This design was run with a modified .lib file in place of the original IHP SG13G2 PDK's. Gate delays, capacitances and power were changed (see the excerpt below), so these are not the results of the original IHP SG13G2. The PDK's .lef, .gds and wire RC files are unchanged.

**src/rtl/gpi_pkg.sv**
```systemverilog
// gpi_pkg: register offsets and limits shared by the GPI slot
package gpi_pkg;
  localparam logic [4:0] GPI_REG_DATA    = 5'd0;
  localparam logic [4:0] GPI_REG_RISE    = 5'd1;
  localparam logic [4:0] GPI_REG_FALL    = 5'd2;
  localparam logic [4:0] GPI_REG_RISE_EN = 5'd3;
  localparam logic [4:0] GPI_REG_FALL_EN = 5'd4;
  localparam int         GPI_MAX_W       = 32;
endpackage

```
**src/rtl/gpi_debounce.sv**
```systemverilog
// gpi_debounce: 2-FF synchronizer plus tick-sampled debounce; a level is accepted
// once it is seen at two consecutive ticks
module gpi_debounce #(
  parameter int W        = 8,
  parameter int DB_TICKS = 50000
) (
  input  logic         clk,
  input  logic         reset_n,
  input  logic [W-1:0] gpi_in,
  output logic [W-1:0] db,
  output logic [W-1:0] db_d
);
  localparam int CW = $clog2(DB_TICKS);
  logic [W-1:0] sync1_q, sync2_q, samp_q, samp_d, db_q;
  logic [CW-1:0] cnt_q, cnt_d;
  logic tick;
  always_comb begin
    tick = cnt_q == CW'(DB_TICKS - 1);
    cnt_d = tick ? '0 : cnt_q + 1'b1;
    samp_d = tick ? sync2_q : samp_q;
    // bits that agree with the previous sample take the new level, the rest hold
    db_d = tick ? (sync2_q & samp_q) | (db_q & (sync2_q ^ samp_q)) : db_q;
  end
  always_ff @(posedge clk) begin
    if (!reset_n) begin
      sync1_q <= '0;
      sync2_q <= '0;
      cnt_q <= '0;
      samp_q <= '0;
      db_q <= '0;
    end else begin
      sync1_q <= gpi_in;
      sync2_q <= sync1_q;
      cnt_q <= cnt_d;
      samp_q <= samp_d;
      db_q <= db_d;
    end
  end
  assign db = db_q;
endmodule

```
**src/rtl/mmio_gpi.sv**
```systemverilog
// mmio_gpi: debounced input slot with sticky W1C edge flags and a maskable level irq
module mmio_gpi
  import gpi_pkg::*;
#(
  parameter int W        = 8,
  parameter int DB_TICKS = 50000
) (
  input  logic         clk,
  input  logic         reset_n,
  input  logic         cs,
  input  logic         read,
  input  logic         write,
  input  logic [4:0]   reg_addr,
  input  logic [31:0]  wr_data,
  output logic [31:0]  rd_data,
  input  logic [W-1:0] gpi_in,
  output logic         irq
);
  logic [W-1:0] db, db_d, wdata;
  logic [W-1:0] rise_q, rise_d, fall_q, fall_d, rise_en_q, rise_en_d, fall_en_q, fall_en_d;
  logic we, irq_q, irq_d, unused_ok;
  gpi_debounce #(.W(W), .DB_TICKS(DB_TICKS)) u_debounce (
    .clk(clk),
    .reset_n(reset_n),
    .gpi_in(gpi_in),
    .db(db),
    .db_d(db_d)
  );
  always_comb begin
    we = cs && write;
    wdata = wr_data[W-1:0];
    // edges come from the debounced next state so flags land with DATA; set beats clear
    rise_d = (rise_q & ~((we && reg_addr == GPI_REG_RISE) ? wdata : '0)) | (db_d & ~db);
    fall_d = (fall_q & ~((we && reg_addr == GPI_REG_FALL) ? wdata : '0)) | (db & ~db_d);
    rise_en_d = (we && reg_addr == GPI_REG_RISE_EN) ? wdata : rise_en_q;
    fall_en_d = (we && reg_addr == GPI_REG_FALL_EN) ? wdata : fall_en_q;
    irq_d = |((rise_q & rise_en_q) | (fall_q & fall_en_q));
    rd_data = (reg_addr == GPI_REG_DATA)    ? 32'(db) :
              (reg_addr == GPI_REG_RISE)    ? 32'(rise_q) :
              (reg_addr == GPI_REG_FALL)    ? 32'(fall_q) :
              (reg_addr == GPI_REG_RISE_EN) ? 32'(rise_en_q) :
              (reg_addr == GPI_REG_FALL_EN) ? 32'(fall_en_q) : 32'd0;
  end
  always_ff @(posedge clk) begin
    if (!reset_n) begin
      rise_q <= '0;
      fall_q <= '0;
      rise_en_q <= '0;
      fall_en_q <= '0;
      irq_q <= 1'b0;
    end else begin
      rise_q <= rise_d;
      fall_q <= fall_d;
      rise_en_q <= rise_en_d;
      fall_en_q <= fall_en_d;
      irq_q <= irq_d;
    end
  end
  assign irq = irq_q;
  assign unused_ok = ^{read, wr_data};
endmodule

```
**config.mk**
```make
export PLATFORM = ihp-sg13g2
export DESIGN_NAME = mmio_gpi
export DESIGN_NICKNAME = d
export VERILOG_FILES = /design/src/rtl/gpi_pkg.sv /design/src/rtl/gpi_debounce.sv /design/src/rtl/mmio_gpi.sv
export SDC_FILE = /design/constraint.sdc
export NUM_CORES = 1
export LEC_CHECK = 0
export ABC_AREA = 1
export BUFFER_PORTS_ARGS = -buffer_cell sg13g2_buf_2
export CORE_MARGIN = 22
export CORE_UTILIZATION = 40
export DETAILED_ROUTE_END_ITERATION = 16
export LIB_FILES = /design/modified/sg13g2_stdcell_typ_1p20V_25C.lib
export SLEW_MARGIN = 20
export SYNTH_ARGS = -nofsm -noshare
export SYNTH_HDL_FRONTEND = slang
export SYNTH_SLANG_ARGS = --single-unit
```
**constraint.sdc**
```tcl
create_clock -name clk -period 1.8 [get_ports clk]
set_input_delay 0.18 -clock clk [delete_from_list [all_inputs] [get_ports clk]]
set_output_delay 0.18 -clock clk [all_outputs]
set_load 0.02 [all_outputs]
```
**ihp-sg13g2_excerpts/config.mk**
```make
# From ihp-sg13g2/config.mk (excerpt)
# A value set with ?= is a default, which the design's own settings replace.
export DONT_USE_CELLS += \
sg13g2_lgcp_1 \
sg13g2_sighold \
sg13g2_slgcp_1 \
sg13g2_dfrbp_2
export MIN_ROUTING_LAYER    ?= Metal2
export MAX_ROUTING_LAYER    ?= Metal5
```
**ihp-sg13g2_excerpts/tech.lef**
```lef
# From ihp-sg13g2/lef/sg13g2_tech.lef (excerpt)
LAYER Metal2
  TYPE ROUTING ;
  DIRECTION VERTICAL ;
  PITCH 0.48 ;
  WIDTH 0.20 ;
END Metal2
LAYER Metal3
  TYPE ROUTING ;
  DIRECTION HORIZONTAL ;
  PITCH 0.42 ;
  WIDTH 0.20 ;
END Metal3
LAYER Metal4
  TYPE ROUTING ;
  DIRECTION VERTICAL ;
  PITCH 0.48 ;
  WIDTH 0.20 ;
END Metal4
LAYER Metal5
  TYPE ROUTING ;
  DIRECTION HORIZONTAL ;
  PITCH 0.42 ;
  WIDTH 0.20 ;
END Metal5
# From ihp-sg13g2/lef/sg13g2_stdcell.lef (excerpt)
SITE CoreSite
  CLASS CORE ;
  SIZE 0.48 BY 3.78 ;
END CoreSite
```
**ihp-sg13g2_excerpts/setRC.tcl**
```tcl
# From ihp-sg13g2/setRC.tcl (excerpt)
# kohm/um and pF/um, for estimates until the routed wires are extracted.
set_layer_rc -layer Metal2 -resistance 2.53519E-03 -capacitance 1.69121E-04
set_layer_rc -layer Metal3 -resistance 1.54329E-03 -capacitance 1.82832E-04
set_layer_rc -layer Metal4 -resistance 6.31424E-04 -capacitance 1.66454E-04
set_layer_rc -layer Metal5 -resistance 6.84051E-04 -capacitance 8.57431E-05
set_wire_rc -signal -resistance 2.07259E-03 -capacitance 1.73072E-04
set_wire_rc -clock -resistance 2.48603E-03 -capacitance 1.44812E-04
```
**ihp-sg13g2_excerpts/modified/cells.lib**
```liberty
/* Modified .lib (not the original IHP SG13G2 values) */
/* An excerpt, not the whole library; the values are the modified ones that the flow read. It holds,
   for a selection of cell families, the type with the most instances after synthesis of the first
   run. Some cells of the worst setup path after synthesis of the first run are included. Some of
   that path's arcs have their delay table, with only the index points near the path's slews and
   loads. Further tables are examples, with their first few index points only. Other cells,
   attributes and tables are omitted. */
/* /design/modified/sg13g2_stdcell_typ_1p20V_25C.lib (modified) */
library (sg13g2_stdcell_typ_1p20V_25C) {
  delay_model : table_lookup;
  capacitive_load_unit (1,pf);
  leakage_power_unit : "1pW";
  time_unit : "1ns";
  voltage_unit : "1V";
  input_threshold_pct_fall : 50;
  input_threshold_pct_rise : 50;
  nom_voltage : 1.2;
  output_threshold_pct_fall : 50;
  output_threshold_pct_rise : 50;
  slew_lower_threshold_pct_fall : 20;
  slew_lower_threshold_pct_rise : 20;
  slew_upper_threshold_pct_fall : 80;
  slew_upper_threshold_pct_rise : 80;
  power_lut_template (POWER_7x7ds1) {
    variable_1 : input_transition_time;
    variable_2 : total_output_net_capacitance;
  }
  lu_table_template (TIMING_DELAY_7x7ds1) {
    variable_1 : input_net_transition;
    variable_2 : total_output_net_capacitance;
  }
  power_lut_template (passive_POWER_7x1ds1) {
    variable_1 : input_transition_time;
  }
  cell (sg13g2_a21oi_1) {
    area : 9.072;
    cell_leakage_power : 133.938;
    pin (Y) {
      direction : "output";
      function : "!((A1*A2)+B1)";
      timing () {
        related_pin : "A1";
        timing_sense : negative_unate;
        timing_type : combinational;
        cell_rise (TIMING_DELAY_7x7ds1) {
          index_1 ("0.0186, 0.0966, 0.174");
          index_2 ("0.001, 0.0234");
          values ( \
            "0.0290843, 0.110796", \
            "0.0450416, 0.13092", \
            "0.0537767, 0.14784" \
          );
        }
      }
    }
    pin (A1) {
      direction : "input";
      capacitance : 0.00295364;
    }
    pin (A2) {
      direction : "input";
      capacitance : 0.0029885;
    }
    pin (B1) {
      direction : "input";
      capacitance : 0.00282072;
    }
  }
  cell (sg13g2_and2_1) {
    area : 9.072;
    cell_leakage_power : 85.3182;
    pin (X) {
      direction : "output";
      function : "(A*B)";
      timing () {
        related_pin : "A";
        timing_sense : positive_unate;
        timing_type : combinational;
        cell_rise (TIMING_DELAY_7x7ds1) {
          index_1 ("0.0186, 0.0966");
          index_2 ("0.001, 0.0234, 0.039");
          values ( \
            "0.0397785, 0.0810492, 0.107271", \
            "0.0590923, 0.100947, 0.127123" \
          );
        }
      }
    }
    pin (A) {
      direction : "input";
      capacitance : 0.00200862;
    }
    pin (B) {
      direction : "input";
      capacitance : 0.00200353;
    }
  }
  cell (sg13g2_buf_1) {
    area : 7.2576;
    cell_leakage_power : 108.111;
    pin (X) {
      direction : "output";
      function : "A";
      timing () {
        related_pin : "A";
        timing_sense : positive_unate;
        timing_type : combinational;
        cell_rise (TIMING_DELAY_7x7ds1) {
          index_1 ("0.0186, 0.0966");
          index_2 ("0.001, 0.0234");
          values ( \
            "0.0506949, 0.117621", \
            "0.0846338, 0.152213" \
          );
        }
      }
    }
    pin (A) {
      direction : "input";
      capacitance : 0.00210495;
    }
  }
  cell (sg13g2_dfrbpq_1) {
    area : 48.9888;
    cell_leakage_power : 357.361;
    pin (Q) {
      direction : "output";
      function : "IQ";
      timing () {
        related_pin : "CLK";
        timing_sense : non_unate;
        timing_type : rising_edge;
        cell_rise (TIMING_DELAY_7x7ds1) {
          index_1 ("0.0186, 0.0966, 0.174");
          index_2 ("0.001, 0.0234");
          values ( \
            "0.137555, 0.194969", \
            "0.170617, 0.228538", \
            "0.193206, 0.25102" \
          );
        }
      }
    }
    pin (CLK) {
      direction : "input";
      capacitance : 0.00240962;
      internal_power () {
        rise_power (passive_POWER_7x1ds1) {
          index_1 ("0.0186, 0.0966");
          values ( \
            "0.0125934, 0.012153" \
          );
        }
      }
    }
    pin (D) {
      direction : "input";
      capacitance : 0.00123507;
    }
    pin (RESET_B) {
      direction : "input";
      capacitance : 0.00442539;
    }
    ff (IQ,IQN) {
      clear : "RESET_B'";
      clocked_on : "CLK";
      next_state : "D";
    }
  }
  cell (sg13g2_inv_1) {
    area : 5.4432;
    cell_leakage_power : 46.6224;
    pin (Y) {
      direction : "output";
      function : "!(A)";
      timing () {
        related_pin : "A";
        timing_sense : negative_unate;
        timing_type : combinational;
        cell_rise (TIMING_DELAY_7x7ds1) {
          index_1 ("0.0186, 0.0966");
          index_2 ("0.001, 0.0234, 0.039");
          values ( \
            "0.0160405, 0.0662196, 0.0999469", \
            "0.0310701, 0.0993556, 0.134427" \
          );
        }
      }
    }
    pin (A) {
      direction : "input";
      capacitance : 0.0028101;
    }
  }
  cell (sg13g2_nand2_1) {
    area : 7.2576;
    cell_leakage_power : 48.7474;
    pin (Y) {
      direction : "output";
      function : "!(A*B)";
    }
    pin (A) {
      direction : "input";
      capacitance : 0.00227988;
    }
    pin (B) {
      direction : "input";
      capacitance : 0.00235271;
    }
  }
  cell (sg13g2_nand2_2) {
    area : 10.8864;
    pin (Y) {
      direction : "output";
      function : "!(A*B)";
      timing () {
        related_pin : "B";
        timing_sense : negative_unate;
        timing_type : combinational;
        cell_fall (TIMING_DELAY_7x7ds1) {
          index_1 ("0.0186, 0.0966");
          index_2 ("0.001, 0.0468");
          values ( \
            "0.026161, 0.103884", \
            "0.0447373, 0.132719" \
          );
        }
      }
    }
    pin (A) {
      direction : "input";
      capacitance : 0.00441738;
    }
    pin (B) {
      direction : "input";
      capacitance : 0.00451337;
    }
  }
  cell (sg13g2_nand3_1) {
    area : 9.072;
    pin (Y) {
      direction : "output";
      function : "!(A*B*C)";
      timing () {
        related_pin : "A";
        timing_sense : negative_unate;
        timing_type : combinational;
        cell_fall (TIMING_DELAY_7x7ds1) {
          index_1 ("0.0186, 0.0966");
          index_2 ("0.001, 0.0234");
          values ( \
            "0.0342651, 0.14059", \
            "0.0541481, 0.169323" \
          );
        }
      }
    }
    pin (A) {
      direction : "input";
      capacitance : 0.00227502;
    }
    pin (B) {
      direction : "input";
      capacitance : 0.0023775;
    }
    pin (C) {
      direction : "input";
      capacitance : 0.00235354;
    }
  }
  cell (sg13g2_nor2_1) {
    area : 7.2576;
    cell_leakage_power : 65.5096;
    pin (Y) {
      direction : "output";
      function : "!(A+B)";
      timing () {
        related_pin : "B";
        timing_sense : negative_unate;
        timing_type : combinational;
        cell_rise (TIMING_DELAY_7x7ds1) {
          index_1 ("0.0186, 0.0966");
          index_2 ("0.001, 0.0234");
          values ( \
            "0.0212662, 0.10073", \
            "0.034991, 0.121913" \
          );
        }
        cell_fall (TIMING_DELAY_7x7ds1) {
          index_1 ("0.0186, 0.0966, 0.174");
          index_2 ("0.001, 0.0234");
          values ( \
            "0.0131632, 0.0442444", \
            "0.0259179, 0.0718686", \
            "0.0327262, 0.0924942" \
          );
        }
      }
      internal_power () {
        related_pin : "B";
        rise_power (POWER_7x7ds1) {
          index_1 ("0.0186, 0.0966");
          index_2 ("0.001, 0.0234");
          values ( \
            "0.00210409, 0.00249764", \
            "0.00202551, 0.00225905" \
          );
        }
      }
    }
    pin (A) {
      direction : "input";
      capacitance : 0.00349678;
    }
    pin (B) {
      direction : "input";
      capacitance : 0.00335692;
    }
  }
  cell (sg13g2_nor3_1) {
    area : 9.072;
    pin (Y) {
      direction : "output";
      function : "!(A+B+C)";
      timing () {
        related_pin : "C";
        timing_sense : negative_unate;
        timing_type : combinational;
        cell_rise (TIMING_DELAY_7x7ds1) {
          index_1 ("0.0186, 0.0966, 0.174");
          index_2 ("0.001, 0.0234");
          values ( \
            "0.032982, 0.153542", \
            "0.0479568, 0.171192", \
            "0.0578386, 0.189388" \
          );
        }
      }
    }
    pin (A) {
      direction : "input";
      capacitance : 0.00346263;
    }
    pin (B) {
      direction : "input";
      capacitance : 0.0034756;
    }
    pin (C) {
      direction : "input";
      capacitance : 0.00333357;
    }
  }
  cell (sg13g2_nor3_2) {
    area : 16.3296;
    pin (Y) {
      direction : "output";
      function : "!(A+B+C)";
      timing () {
        related_pin : "C";
        timing_sense : negative_unate;
        timing_type : combinational;
        cell_rise (TIMING_DELAY_7x7ds1) {
          index_1 ("0.0186, 0.0966, 0.174");
          index_2 ("0.001, 0.0468, 0.078");
          values ( \
            "0.0277787, 0.152116, 0.234455", \
            "0.0417164, 0.169703, 0.252473", \
            "0.0502747, 0.188069, 0.270805" \
          );
        }
      }
    }
    pin (A) {
      direction : "input";
      capacitance : 0.00662364;
    }
    pin (B) {
      direction : "input";
      capacitance : 0.00661457;
    }
    pin (C) {
      direction : "input";
      capacitance : 0.00640763;
    }
  }
  cell (sg13g2_o21ai_1) {
    area : 9.072;
    cell_leakage_power : 113.976;
    pin (Y) {
      direction : "output";
      function : "!((A1+A2)*B1)";
      timing () {
        related_pin : "A1";
        timing_sense : negative_unate;
        timing_type : combinational;
        cell_rise (TIMING_DELAY_7x7ds1) {
          index_1 ("0.0186, 0.0966, 0.174");
          index_2 ("0.001, 0.0234");
          values ( \
            "0.051468, 0.172193", \
            "0.0734182, 0.197145", \
            "0.0876907, 0.218499" \
          );
        }
      }
      internal_power () {
        related_pin : "B1";
        rise_power (POWER_7x7ds1) {
          index_1 ("0.0186, 0.0966, 0.174");
          index_2 ("0.001, 0.0234");
          values ( \
            "0.00181245, 0.00236207", \
            "0.00164831, 0.00210947", \
            "0.001807, 0.00195466" \
          );
        }
      }
    }
    pin (A1) {
      direction : "input";
      capacitance : 0.0032704;
    }
    pin (A2) {
      direction : "input";
      capacitance : 0.00324038;
    }
    pin (B1) {
      direction : "input";
      capacitance : 0.00311334;
    }
  }
  cell (sg13g2_or3_1) {
    area : 12.7008;
    cell_leakage_power : 81.6884;
    pin (X) {
      direction : "output";
      function : "(A+B+C)";
      timing () {
        related_pin : "A";
        timing_sense : positive_unate;
        timing_type : combinational;
        cell_rise (TIMING_DELAY_7x7ds1) {
          index_1 ("0.0186, 0.0966");
          index_2 ("0.001, 0.0234, 0.039");
          values ( \
            "0.0561641, 0.115011, 0.153039", \
            "0.0917345, 0.150925, 0.188918" \
          );
        }
      }
    }
    pin (A) {
      direction : "input";
      capacitance : 0.00277583;
    }
    pin (B) {
      direction : "input";
      capacitance : 0.00270456;
    }
    pin (C) {
      direction : "input";
      capacitance : 0.0025713;
    }
  }
  cell (sg13g2_tiehi) {
    area : 7.2576;
    cell_leakage_power : 42.9689;
    pin (L_HI) {
      direction : "output";
      function : "1";
    }
  }
}
```
(results with the modified .lib)
### Yosys cells after proc, flatten, opt, wreduce, memory -nomap -nowiden

Cells that the tools add are included.

| cells by class | value |
|---|---|
| add/subtract/negate cells | 1 |
| multiplexer cells | 8 |
| reduce and logical (&&, ||, !) cells | 8 |
| bitwise gates (word level) | 18 |
| equal/unequal tests | 5 |

Operators with widths:

| operator | number |
|---|---|
| 8-bit bitwise AND | 8 |
| 8-bit two-way mux | 8 |
| 8-bit inverter | 4 |
| 8-bit bitwise OR | 4 |
| 16-bit by 1-bit adder with 16-bit output (second input constant) | 1 |
| 16-bit == test (second input constant) | 1 |
| 5-bit by 2-bit == test with 1-bit output (second input constant) | 2 |
| 8-bit OR reduction | 1 |
| 8-bit XOR | 1 |
| 5-bit by 1-bit == test with 1-bit output (second input constant) | 1 |
| 5-bit by 3-bit == test with 1-bit output (second input constant) | 1 |
| 1-bit logical AND | 5 |
| 5-bit zero test | 1 |
| 2-bit OR reduction | 1 |
| 1-bit inverter | 1 |

| storage, ports and cells | value |
|---|---|
| register bits | 81 |
| word-level logic and storage cells | 50 |
| input bits | 50 |
| output and inout bits | 33 |

### Depth between registers and ports, before layout

Gate-level depths: netlist of the first run.

| logic depth | value |
|---|---|
| word-level depth | 7 |
| depth in mapped cells | 10 |
| mapped depth without buffers | 10 |

### Hierarchy

A second synthesis of the first run with hierarchy kept.

| unflattened totals | value |
|---|---|
| cell total of the unflattened synthesis | 483 |
| area, all modules | 7442.1 sq um |

By module, submodules not included:

| module | cells each | instances | sequential area each (sq um) | area an instance (sq um) |
|---|---|---|---|---|
| mmio_gpi | 274 | 1 | 1616.6 | 3747.9 |
| gpi_debounce | 209 | 1 | 2351.5 | 3694.1 |

### Least setup slack after synthesis of the first run

Ideal clock, no wire load.

| timing path | value |
|---|---|
| path kind | reg2reg |
| start point | reg u_debounce.cnt_q[0] |
| end point | reg u_debounce.cnt_q[15] |
| setup time | 0.106 ns |
| clock period less this slack | 0.939 ns |
| arrival | 0.832 ns |
| cell stages (with the launch flop) | 11 |
| setup slack | 0.861 ns |
| buffers on the path | 0 |
| data required time | 1.694 ns |
| cells stage by stage | dfrbpq_1 nand2_2 nor3_2 nand3_1 nor3_2 nand3_1 nor3_2 nand3_1 nor2_1 nor2_1 nor3_1 |

| on the way | value |
|---|---|
| longest elaborated chain between the ends | 2 |
| elaborated cells on any way between the ends | 3 |
| those cells by class | add/sub (1); eq/ne (1); reduce/logical (1) |

RTL lines:

| element | line | source |
|---|---|---|
| start, declared | gpi_debounce.sv:15 | `logic [CW-1:0] cnt_q, cnt_d;` |
| start signal, assigned | gpi_debounce.sv:34 | `cnt_q <= cnt_d;` |
| parallel branches: the longest is 2 deep, another holds 16-bit by 1-bit adder with 16-bit output | - |  |

Several ways; the timed one is not identified.
A chain may end at the register's enable or synchronous reset.

### Worst setup path after layout of the first run

| timing path | value |
|---|---|
| start point | reg u_debounce.cnt_q[0] |
| end point | reg u_debounce.samp_q[4] |

| on the way | value |
|---|---|
| longest elaborated chain between the ends | 1 |

RTL lines:

| element | line | source |
|---|---|---|
| 16-bit == test | gpi_debounce.sv:18 | `tick = cnt_q == CW'(DB_TICKS - 1);` |
| end signal, assigned | gpi_debounce.sv:35 | `samp_q <= samp_d;` |
| end, declared | gpi_debounce.sv:14 | `logic [W-1:0] sync1_q, sync2_q, samp_q, samp_d, db_q;` |

Every way passes these cells.

### Cells and area after synthesis of the first run, for the excerpt's cell types

Instances and area:

| library cell | number | total area (sq um) |
|---|---|---|
| dfrbpq_1 | 81 | 3968.1 |
| inv_1 | 53 | 288.5 |
| nor2_1 | 47 | 341.1 |
| o21ai_1 | 35 | 317.5 |
| a21oi_1 | 34 | 308.4 |
| buf_1 | 34 | 246.8 |
| nand2_1 | 30 | 217.7 |
| nand3_1 | 28 | 254.0 |
| nor3_1 | 24 | 217.7 |
| and2_1 | 16 | 145.2 |
| nor3_2 | 3 | 49.0 |
| or3_1 | 1 | 12.7 |
| nand2_2 | 1 | 10.9 |
| tiehi | 1 | 7.3 |
| other types (11) | 48 | 529.1 |
| total | 436 | 6914.0 |

### Cell delays on the worst setup path before layout of the first run

Ideal clock, no wire load.

| launch | value |
|---|---|
| path kind | reg2reg |
| clock arrival at the launching flip-flop | 0.0000 ns |

Arcs:

| library cell | pins | edge in and out | input slew (ns) | fanout | output load (pF) | cell delay (ns) |
|---|---|---|---|---|---|---|
| dfrbpq_1 | CLK to Q | rise to rise | 0.0000 | 3 | 0.0116 | 0.1568 |
| nand2_2 | B to Y | rise to fall | 0.0509 | 3 | 0.0122 | 0.0540 |
| nor3_2 | C to Y | fall to rise | 0.0401 | 5 | 0.0145 | 0.0686 |
| nand3_1 | A to Y | rise to fall | 0.0768 | 3 | 0.0122 | 0.1058 |
| nor3_2 | C to Y | fall to rise | 0.1007 | 4 | 0.0115 | 0.0716 |
| nand3_1 | A to Y | rise to fall | 0.0707 | 3 | 0.0122 | 0.1039 |
| nor3_2 | C to Y | fall to rise | 0.1002 | 4 | 0.0115 | 0.0716 |
| nand3_1 | A to Y | rise to fall | 0.0708 | 3 | 0.0093 | 0.0890 |
| nor2_1 | B to Y | fall to rise | 0.0827 | 2 | 0.0069 | 0.0551 |
| nor2_1 | B to Y | rise to fall | 0.0512 | 1 | 0.0032 | 0.0222 |
| nor3_1 | C to Y | fall to rise | 0.0163 | 1 | 0.0012 | 0.0338 |

| end of the path | value |
|---|---|
| arrival | 0.8324 ns |
| data required time | 1.6938 ns |
| setup slack | 0.8614 ns |

(results with the modified .lib)
==> results of run 1 <==
-- per-stage QoR --
step | util | instance area (um2)
after floorplan | - | 7660
after global placement | 0.466 | 7850
after detailed placement | 0.466 | 7850
after CTS | 0.507 | 8540
after global routing | 0.507 | 8540
final | 0.507 | 8540
-- flip-flops by register name (all words and copies together), names as in the netlist --
| name | cells |
|---|---|
| u_debounce.cnt_q | 16 |
| fall_q | 8 |
| rise_q | 8 |
| u_debounce.db | 8 |
| rise_en_q | 8 |
| u_debounce.sync2_q | 8 |
| u_debounce.sync1_q | 8 |
| fall_en_q | 8 |
| u_debounce.samp_q | 8 |
| irq | 1 |
-- layout make-up --
class / instances / area [um2]
multi-input combinational: 265 / 2390
clock buffer: 32 / 528
inverter: 53 / 288
timing repair buffer: 62 / 602
tie: 105 / 762
sequential: 81 / 3970
fill: 990 / 8300
-- metal layers --
| layer | global-route usage | part of all wire | wire length [um] |
|---|---|---|---|
| Metal4 | 0.000739 | 0.036 | 416 |
| Metal3 | 0.0902 | 0.46 | 5360 |
| Metal2 | 0.130 | 0.50 | 5840 |
| Metal5 | 0 | 0.00017 | 2 |
-- where the power goes --
group          switching, uW  total (uW)  internal (uW)
sequential              6.35        2810           2800
combinational           80.2         136           55.6
clock                    431        1700           1270
total                    518        4650           4130
-- cells in the mapped netlist (all sizes together) (10+ instances only) --
cell	instances	area, um2
a22oi	18	195
nand4	10	109
dfrbpq	81	3970
nor2	47	341
nor3	27	267
buf	35	256
nand3	28	254
o21ai	35	318
a21oi	34	308
nand2	31	229
inv	53	288
and2	16	145
-- worst paths after layout --
| path | to | slack, ps |
|---|---|---|
| worst max-delay path | u_debounce.samp_q[4] | 660 |
| worst min-delay path | fall_en_q[7] | 30 |
| worst max register to register | u_debounce.samp_q[4] | 660 |
| worst min register to register | u_debounce.sync2_q[2] | 210 |
-- what timing repair did --
item | in CTS | in global routing
setup buffers | 0 | 0
hold buffers | 10 | 0
resized for setup | 0 | 0
endpoints found under the hold margin | 8 | 0
-- tightest hold or removal path: stages --
cell and delay, ps:
buf_2 60, inv_1 60, a21oi_1 40
-- cell families after synthesis --
logic type	Yosys count	synth area share
buffers and inverters	88	0.0787
other	2	0.00210
AND/OR/NAND/NOR	171	0.212
AO/OA/AOI/OAI	94	0.133
flip-flops	81	0.574
==> flow_summary.ini, run 1 <==
[power]
power.leakage_uw = 0.418
vdd_drop_max_mv = 10.8
power_uw = 4650
p_per_area_nw_per_um2 = 544

[grt]
grt_antenna_before_repair = 0
grt_pass1_wl_um = 19200
grt_pass1_vias = 3339
grtUsageTotal = 0.0541
grt_max_degree = 17
overflow = 0

[die]
start_util = 0.411
die-area_um2 = 30800
die_h_um = 175
io_pins = 83
die_x_um = 175
row_count = 34
tap_cells = 0
coreArea_um2 = 16800

[clock_network]
cts_sinks = 81
clockBufferDepth = 2
cts_tree = built
clock-root-buffer = buf_4
numCtsBuffers = 17
clk_latency_ps = 330
htreeDepth = 4
clk_pin_slew_ps = 30

[finish]
final_cell_mix = 81 x dfrbpq_1, 81 x tiehi, 53 x inv_1
layout.nets = 635
area_delta_synth_final_pct = 23.5
drive_above_1_share = 0.117
diodes = 0
finalNonFillerCells = 598

[hold_path]
hold_class = input pin to flip-flop
hold_depth = 3
hp-start = wr_data[7]

[critical_path]
worstPathCellList = nand2_2 -> nor3_2 -> inv_1 -> nor4_1 -> nor2_1 -> inv_1 -> buf_1 -> o21ai_1
cp_slowest_cell = nor4_1
cp.depth = 8
reg2reg_from = u_debounce.cnt_q[0]
worst-r2r-cell-count = 8
cp_num_buf_inv = 3
cp-end-kind = flip-flop
crit_start = u_debounce.cnt_q[0]
cp-start-kind = flip-flop
path_common_cell = inv_1
path_class = flip-flop to flip-flop
worstPathMaxFanout = 7
required_ps = 2030
max_stage_delay_ps = 260
crit_family = simple AND/OR/NAND/NOR gates
cp.arrival_ps = 1370

[synth]
synth_cell_type_count = 25
syn_area_um2 = 6910
syn_area_per_cell_um2 = 15.9
yosys_most_used_dff = dfrbpq_1
ys_warn_count = 1
synthCells = 436
ys_seq_area_frac = 0.574
ys_ff_latch = 81

[place]
dp.cells = 556
gp_congestion = 0.516
place_hpwl_um = 9280
io_buffers = 33
pre_cts_ws_ps = 679

[routing]
ant_nets = 0
drt-total-wl_um = 11600
dr_total_vias = 3162
drt_first_pass_iters = 4
route.detailed.drc = 0
routedWlPerCell_um = 19.4
drt-vias-per-instance = 5.29
drt_iter0_markers = 135

[timing]
fin_crit_ps = 1140
maxSlewViolCount = 0
fin_ws_ps = 661
setup_tns_ps = 0
hold_viol = 0
relSlewSlack = 0.881
drv_fanout = 1
rsz0062_at_grt = no
fmax_mhz = 878
setup_violations = 0
whs_ps = 27.0
min_period_over_period = 0.633
tightest_slew_ps = 299
fin_skew_ps = 3.81

[status]
violations = max-fanout violations
outcome = finished with violations

[flow_run]
maxCapViolCount = 0
Power figures use the tool's default switching activity.
==> inputs of run 2 (changes only) <==
--- a/config.mk
+++ b/config.mk
@@ -5,7 +5,7 @@
 export SDC_FILE = /design/constraint.sdc
 export NUM_CORES = 1
 export LEC_CHECK = 0
-export ABC_AREA = 1
+export ABC_AREA = 0
 export BUFFER_PORTS_ARGS = -buffer_cell sg13g2_buf_2
 export CORE_MARGIN = 22
 export CORE_UTILIZATION = 40
==> constraint.sdc (replaced) <==
create_clock -name clk -period 1.19 [get_ports clk]
set_input_delay 0.119 -clock clk [delete_from_list [all_inputs] [get_ports clk]]
set_output_delay 0.119 -clock clk [all_outputs]
set_load 0.02 [all_outputs]
(results with the modified .lib)
==> flow_summary.ini, run 2 <==
[die]
die-area_um2 = 34400
die_h_um = 186
row_count = 37
start_util = 0.406
coreArea_um2 = 19700
die_x_um = 186
tap_cells = 0
io_pins = 83

[finish]
final_cell_mix = 81 x dfrbpq_1, 81 x tiehi, 62 x and2_1
area_delta_synth_final_pct = 25.7
multi_input_area_um2 = 3440
largest-register = u_debounce.cnt_q
layout.nets = 707
seqCellArea_um2 = 3970
diodes = 0
largest_reg_flops = 16
num-fill-cells = 1147
drive_above_1_share = 0.115

[grt]
grt_pass1_wl_um = 24200
grtUsageTotal = 0.0625
overflow = 0
grt_pass1_vias = 3726
grt_max_degree = 17
grt_antenna_before_repair = 0

[routing]
drt_first_pass_iters = 4
wl_metal4_um = 479
drt-vias-per-instance = 5.50
drt_iter0_markers = 211
route.detailed.drc = 0
metal3_length_um = 5940
routedWlPerCell_um = 22.4
ant_nets = 0
metal2Wirelength_um = 8580
dr_total_vias = 3682
drt-total-wl_um = 15000

[critical_path]
reg2reg_from = u_debounce.cnt_q[0]
worstPathMaxFanout = 8
cp.arrival_ps = 1250
crit_start = u_debounce.cnt_q[0]
path_class = flip-flop to flip-flop
reg2reg_setup_slack_ps = 130
cp-start-kind = flip-flop
required_ps = 1380
cp-end-kind = flip-flop

[hold_path]
hold_class = input pin to flip-flop
hp-start = wr_data[0]

[synth]
synth-xor-area-share = 0.0272
syn_area_um2 = 8010
synth_mux_area_frac = 0.0362
yosys.area.top_type = dfrbpq_1
ys_warn_count = 1
yosys_most_used_dff = dfrbpq_1
synth_comb_area_leader = simple AND/OR/NAND/NOR gates
synthCells = 502
ys_ff_latch = 81
syn_area_per_cell_um2 = 16.0
yosysMostFrequentCell = dfrbpq_1
synthTopCellsByArea = dfrbpq_1 50%, and2_1 7.0%, nand4_1 4.5%
ys_seq_area_frac = 0.495
synth_common_cells = 81 x dfrbpq_1, 62 x and2_1, 49 x buf_1, 37 x nand2_1, 37 x nand3_1
synth_top_area_share = 0.495
synthSimpleGateAreaFrac = 0.281
synth_compound_area_frac = 0.0855
synth_cell_type_count = 29

[status]
outcome = finished with violations
violations = max-fanout violations

[clock_network]
clock-root-buffer = buf_8
clockBufferDepth = 2
postCtsSetupBuffers = 0
numCtsBuffers = 17
cts_sinks = 81
htreeDepth = 4
cts_tree = built
clk_pin_slew_ps = 30
clk_latency_ps = 290

[timing]
hold_viol = 0
setup_tns_ps = 0
fin_crit_ps = 1060
min_period_over_period = 0.892
fmax_mhz = 942
relSlewSlack = 0.851
maxSlewViolCount = 0
setup_violations = 0
rsz0062_at_grt = no
fin_skew_ps = 4.12
tightest_slew_ps = 375
drv_fanout = 1
whs_ps = 15.9

[place]
io_buffers = 33
place_hpwl_um = 11800
gp_congestion = 0.499

[power]
power.leakage_uw = 0.496
p_per_area_nw_per_um2 = 877
vdd_drop_max_mv = 43.9
power_uw = 8830

[flow_run]
maxCapViolCount = 0
==> run 2: cell count changes in the layout (fill, tap and decap cells not counted), sizes merged, moves of 8 or more <==
cell,change
mux2,+16
nand4,+23
a21o,+15
nor2,-30
buf,+23
a21oi,-18
nand3,+9
nand2b,+9
inv,-33
xnor2,+11
o21ai,-17
or3,+8
and2,+46
==> run 2: final cells by class <==
type / count / share of cell area
Sequential cell: 81 / 0.394
Clock buffer: 32 / 0.0879
Multi-Input combinational cell: 342 / 0.342
Timing Repair Buffer: 90 / 0.0900
Tie cell: 105 / 0.0756
Inverter: 20 / 0.0108
==> run 2: worst max-delay path, cell delays in order, from the launching register on <==
cell	delay, ps
dfrbpq_1	200
and4_1	140
nand4_1	80
buf_1	150
buf_2	150
buf_1	120
nor3_1	80
a21o_1	50
==> run 2: worst paths after layout <==
kind                           endpoint  cells past startpoint
setup / recovery              rise_q[4]                      7
hold / removal             rise_en_q[0]                      3
setup reg to reg              rise_q[4]                      7
hold reg to reg   u_debounce.sync2_q[0]                      1
==> run 2: layer usage <==
metal	vias up	global-route usage	part of all wire
Metal2	1591	0.172	0.57
Metal3	97	0.0879	0.40
Metal5	-	0	0
Metal1	1994	-	-
Metal4	0	0.000398	0.032
==> run 2: power by group <==
part           switching, uW  internal [uW]
clock                    850           3460
combinational            139            123
sequential              15.8           4240
total                   1000           7830
==> run 2: cells by family (layout without fill, tap and decap cells) <==
group,Yosys count,count (layout)
compound gates,66,66
xor+xnor,15,15
buf+inv,77,142
flops,81,81
mux,16,16
other cells,2,105
simple gates,245,245
==> run 2: timing repair <==
action,in CTS,in global routing
setup endpoints to repair,0,6
hold buffers,15,0
gates resized for setup,0,2
endpoints found under the hold margin,18,0
==> run 2: through the flow <==
step	cell area [um2]	util	std cells	setup WS (ps)
after global placement	8940	0.453	623	139
after CTS	10100	0.510	670	83.9
after global routing	10100	0.510	670	12.6
after detailed placement	8940	0.453	623	107
after floorplan	8760	-	605	223
final	10100	0.510	670	129
==> inputs of run 3 (changes only) <==
--- a/config.mk
+++ b/config.mk
@@ -8,7 +8,7 @@
 export ABC_AREA = 0
 export BUFFER_PORTS_ARGS = -buffer_cell sg13g2_buf_2
 export CORE_MARGIN = 22
-export CORE_UTILIZATION = 40
+export CORE_UTILIZATION = 31
 export DETAILED_ROUTE_END_ITERATION = 16
 export LIB_FILES = /design/modified/sg13g2_stdcell_typ_1p20V_25C.lib
 export SLEW_MARGIN = 20
(results with the modified .lib)
==> flow_summary.ini, run 3 (synthesized netlist as in run 2, its figures left out) <==
[power]
p_per_area_nw_per_um2 = 874
seqPwrFrac = 0.482
comb_power_share = 0.030
clkPwrFrac = 0.488
power.net_switching_uw = 1010
power.leakage_uw = 0.758
p_int_uw = 7830
vdd_drop_max_mv = 16.8
swShare = 0.114

[timing]
setup_violations = 0
fin_skew_ps = 8.96
whs_ps = 84.9
tightest_slew_ps = 353
setup_tns_ps = 0
maxSlewViolCount = 0
fin_crit_ps = 1030
fmax_mhz = 968
min_period_over_period = 0.868
drv_fanout = 1
rsz0062_at_grt = no
hold_viol = 0
relSlewSlack = 0.859

[place]
place_area_um2 = 8960
place_hpwl_um = 11800
io_buffers = 33
gp_congestion = 0.534

[critical_path]
r2r_end = rise_q[2]
required_ps = 1380
worstPathMaxFanout = 8
reg2reg_from = u_debounce.cnt_q[0]
critPathCapture = rise_q[2]
cp-end-kind = flip-flop
cp-start-kind = flip-flop
crit_start = u_debounce.cnt_q[0]
worst-r2r-cell-count = 7
reg2reg_setup_slack_ps = 160
path_class = flip-flop to flip-flop
cp.arrival_ps = 1220

[finish]
final_cell_mix = 81 x dfrbpq_1, 81 x tiehi, 62 x and2_1
drive_above_1_share = 0.108
num-fill-cells = 1595
area_delta_synth_final_pct = 26.2
largest_reg_flops = 16
final_area_um2 = 10100
largest-register = u_debounce.cnt_q
diodes = 0
layout.nets = 710

[clock_network]
cts_tree = built
postCtsSetupBuffers = 0
post_cts_resize_count = 0
cts_sinks = 81
htreeDepth = 4
clockBufferDepth = 2
hold_buffers = 16
clk_latency_ps = 300
clock-root-buffer = buf_8
numCtsBuffers = 17
clk_pin_slew_ps = 30

[die]
io_pins = 83
coreArea_um2 = 25500
die_h_um = 205
start_util = 0.315
tap_cells = 0
die_x_um = 205
row_count = 42
die-area_um2 = 41900

[routing]
drt-total-wl_um = 15000
drt_iter0_markers = 174
ant_nets = 0
routedWlPerCell_um = 22.2
drt_first_pass_iters = 4
drt-vias-per-instance = 5.54
dr_total_vias = 3729
route.detailed.drc = 0

[grt]
overflow = 0
grtUsageTotal = 0.0490
grt_pass1_wl_um = 23500
grt_max_degree = 17
grt_antenna_before_repair = 0
grt_pass1_vias = 3842

[hold_path]
hold_class = input pin to flip-flop

[flow_run]
maxCapViolCount = 0

[status]
outcome = finished with violations
violations = max-fanout violations
## run 3: cell count changes in the layout (fill, tap and decap cells not counted)
cell           previous run  this run
buf_2                    54        50
dlygate4sd3_1            15        16
buf_1                    32        38
buf_8                     3         4
buf_4                     2         1
## run 3: routing by layer
metal   share of wire  vias up  wire length [um]  GRT usage
Metal4          0.051        0               758    0.00414
Metal2           0.50     1615              7540      0.117
Metal5              0        -                 0          0
Metal1              -     1989                 -          -
Metal3           0.45      125              6680     0.0794
## run 3: power groups by stage
stage | clock network (uW) | logic (uW) | registers, uW
3_5_place_dp | 0 | 208 | 4300
3_3_place_gp | 0 | 204 | 4300
4_1_cts | 4380 | 256 | 4260
2_1_floorplan | 0 | 155 | 4290
5_1_grt | 4490 | 294 | 4260
6_report | 4310 | 266 | 4260
## run 3: critical path, cell delays in order, from the launching register on
cell and delay (ps):
dfrbpq_1 200, and4_1 140, nand4_1 90, buf_4 110, buf_1 140, buf_1 130
nor3_1 80, a21o_1 50
## run 3: stage by stage
step / setup WS [ps] / utilization / power [uW] / std cells
2_1_floorplan: 223 / - / 4450 / 605
3_3_place_gp: 185 / 0.352 / 4500 / 625
3_5_place_dp: 162 / 0.352 / 4510 / 625
4_1_cts: 151 / 0.397 / 8890 / 673
5_1_grt: 60.7 / 0.397 / 9040 / 673
6_report: 157 / 0.397 / 8840 / 673
## run 3: layout make-up
type                            instances  area, um2  area share
Tie cell                              105        762      0.0754
Multi-Input combinational cell        342       3440       0.341
Timing Repair Buffer                   93        940      0.0930
Inverter                               20        109      0.0108
Sequential cell                        81       3970       0.393
Clock buffer                           32        885      0.0876
## run 3: worst min-delay path by stage
stage,start,to,slack [ps],cells past startpoint
after floorplan,gpi_in[0],u_debounce.sync1_q[0],180,1
after global placement,u_debounce.sync1_q[4],u_debounce.sync2_q[4],200,1
after detailed placement,u_debounce.sync1_q[2],u_debounce.sync2_q[2],200,1
after CTS,reset_n,u_debounce.samp_q[4],80,3
after global routing,reset_n,u_debounce.samp_q[4],70,3
final,reset_n,u_debounce.samp_q[4],80,3
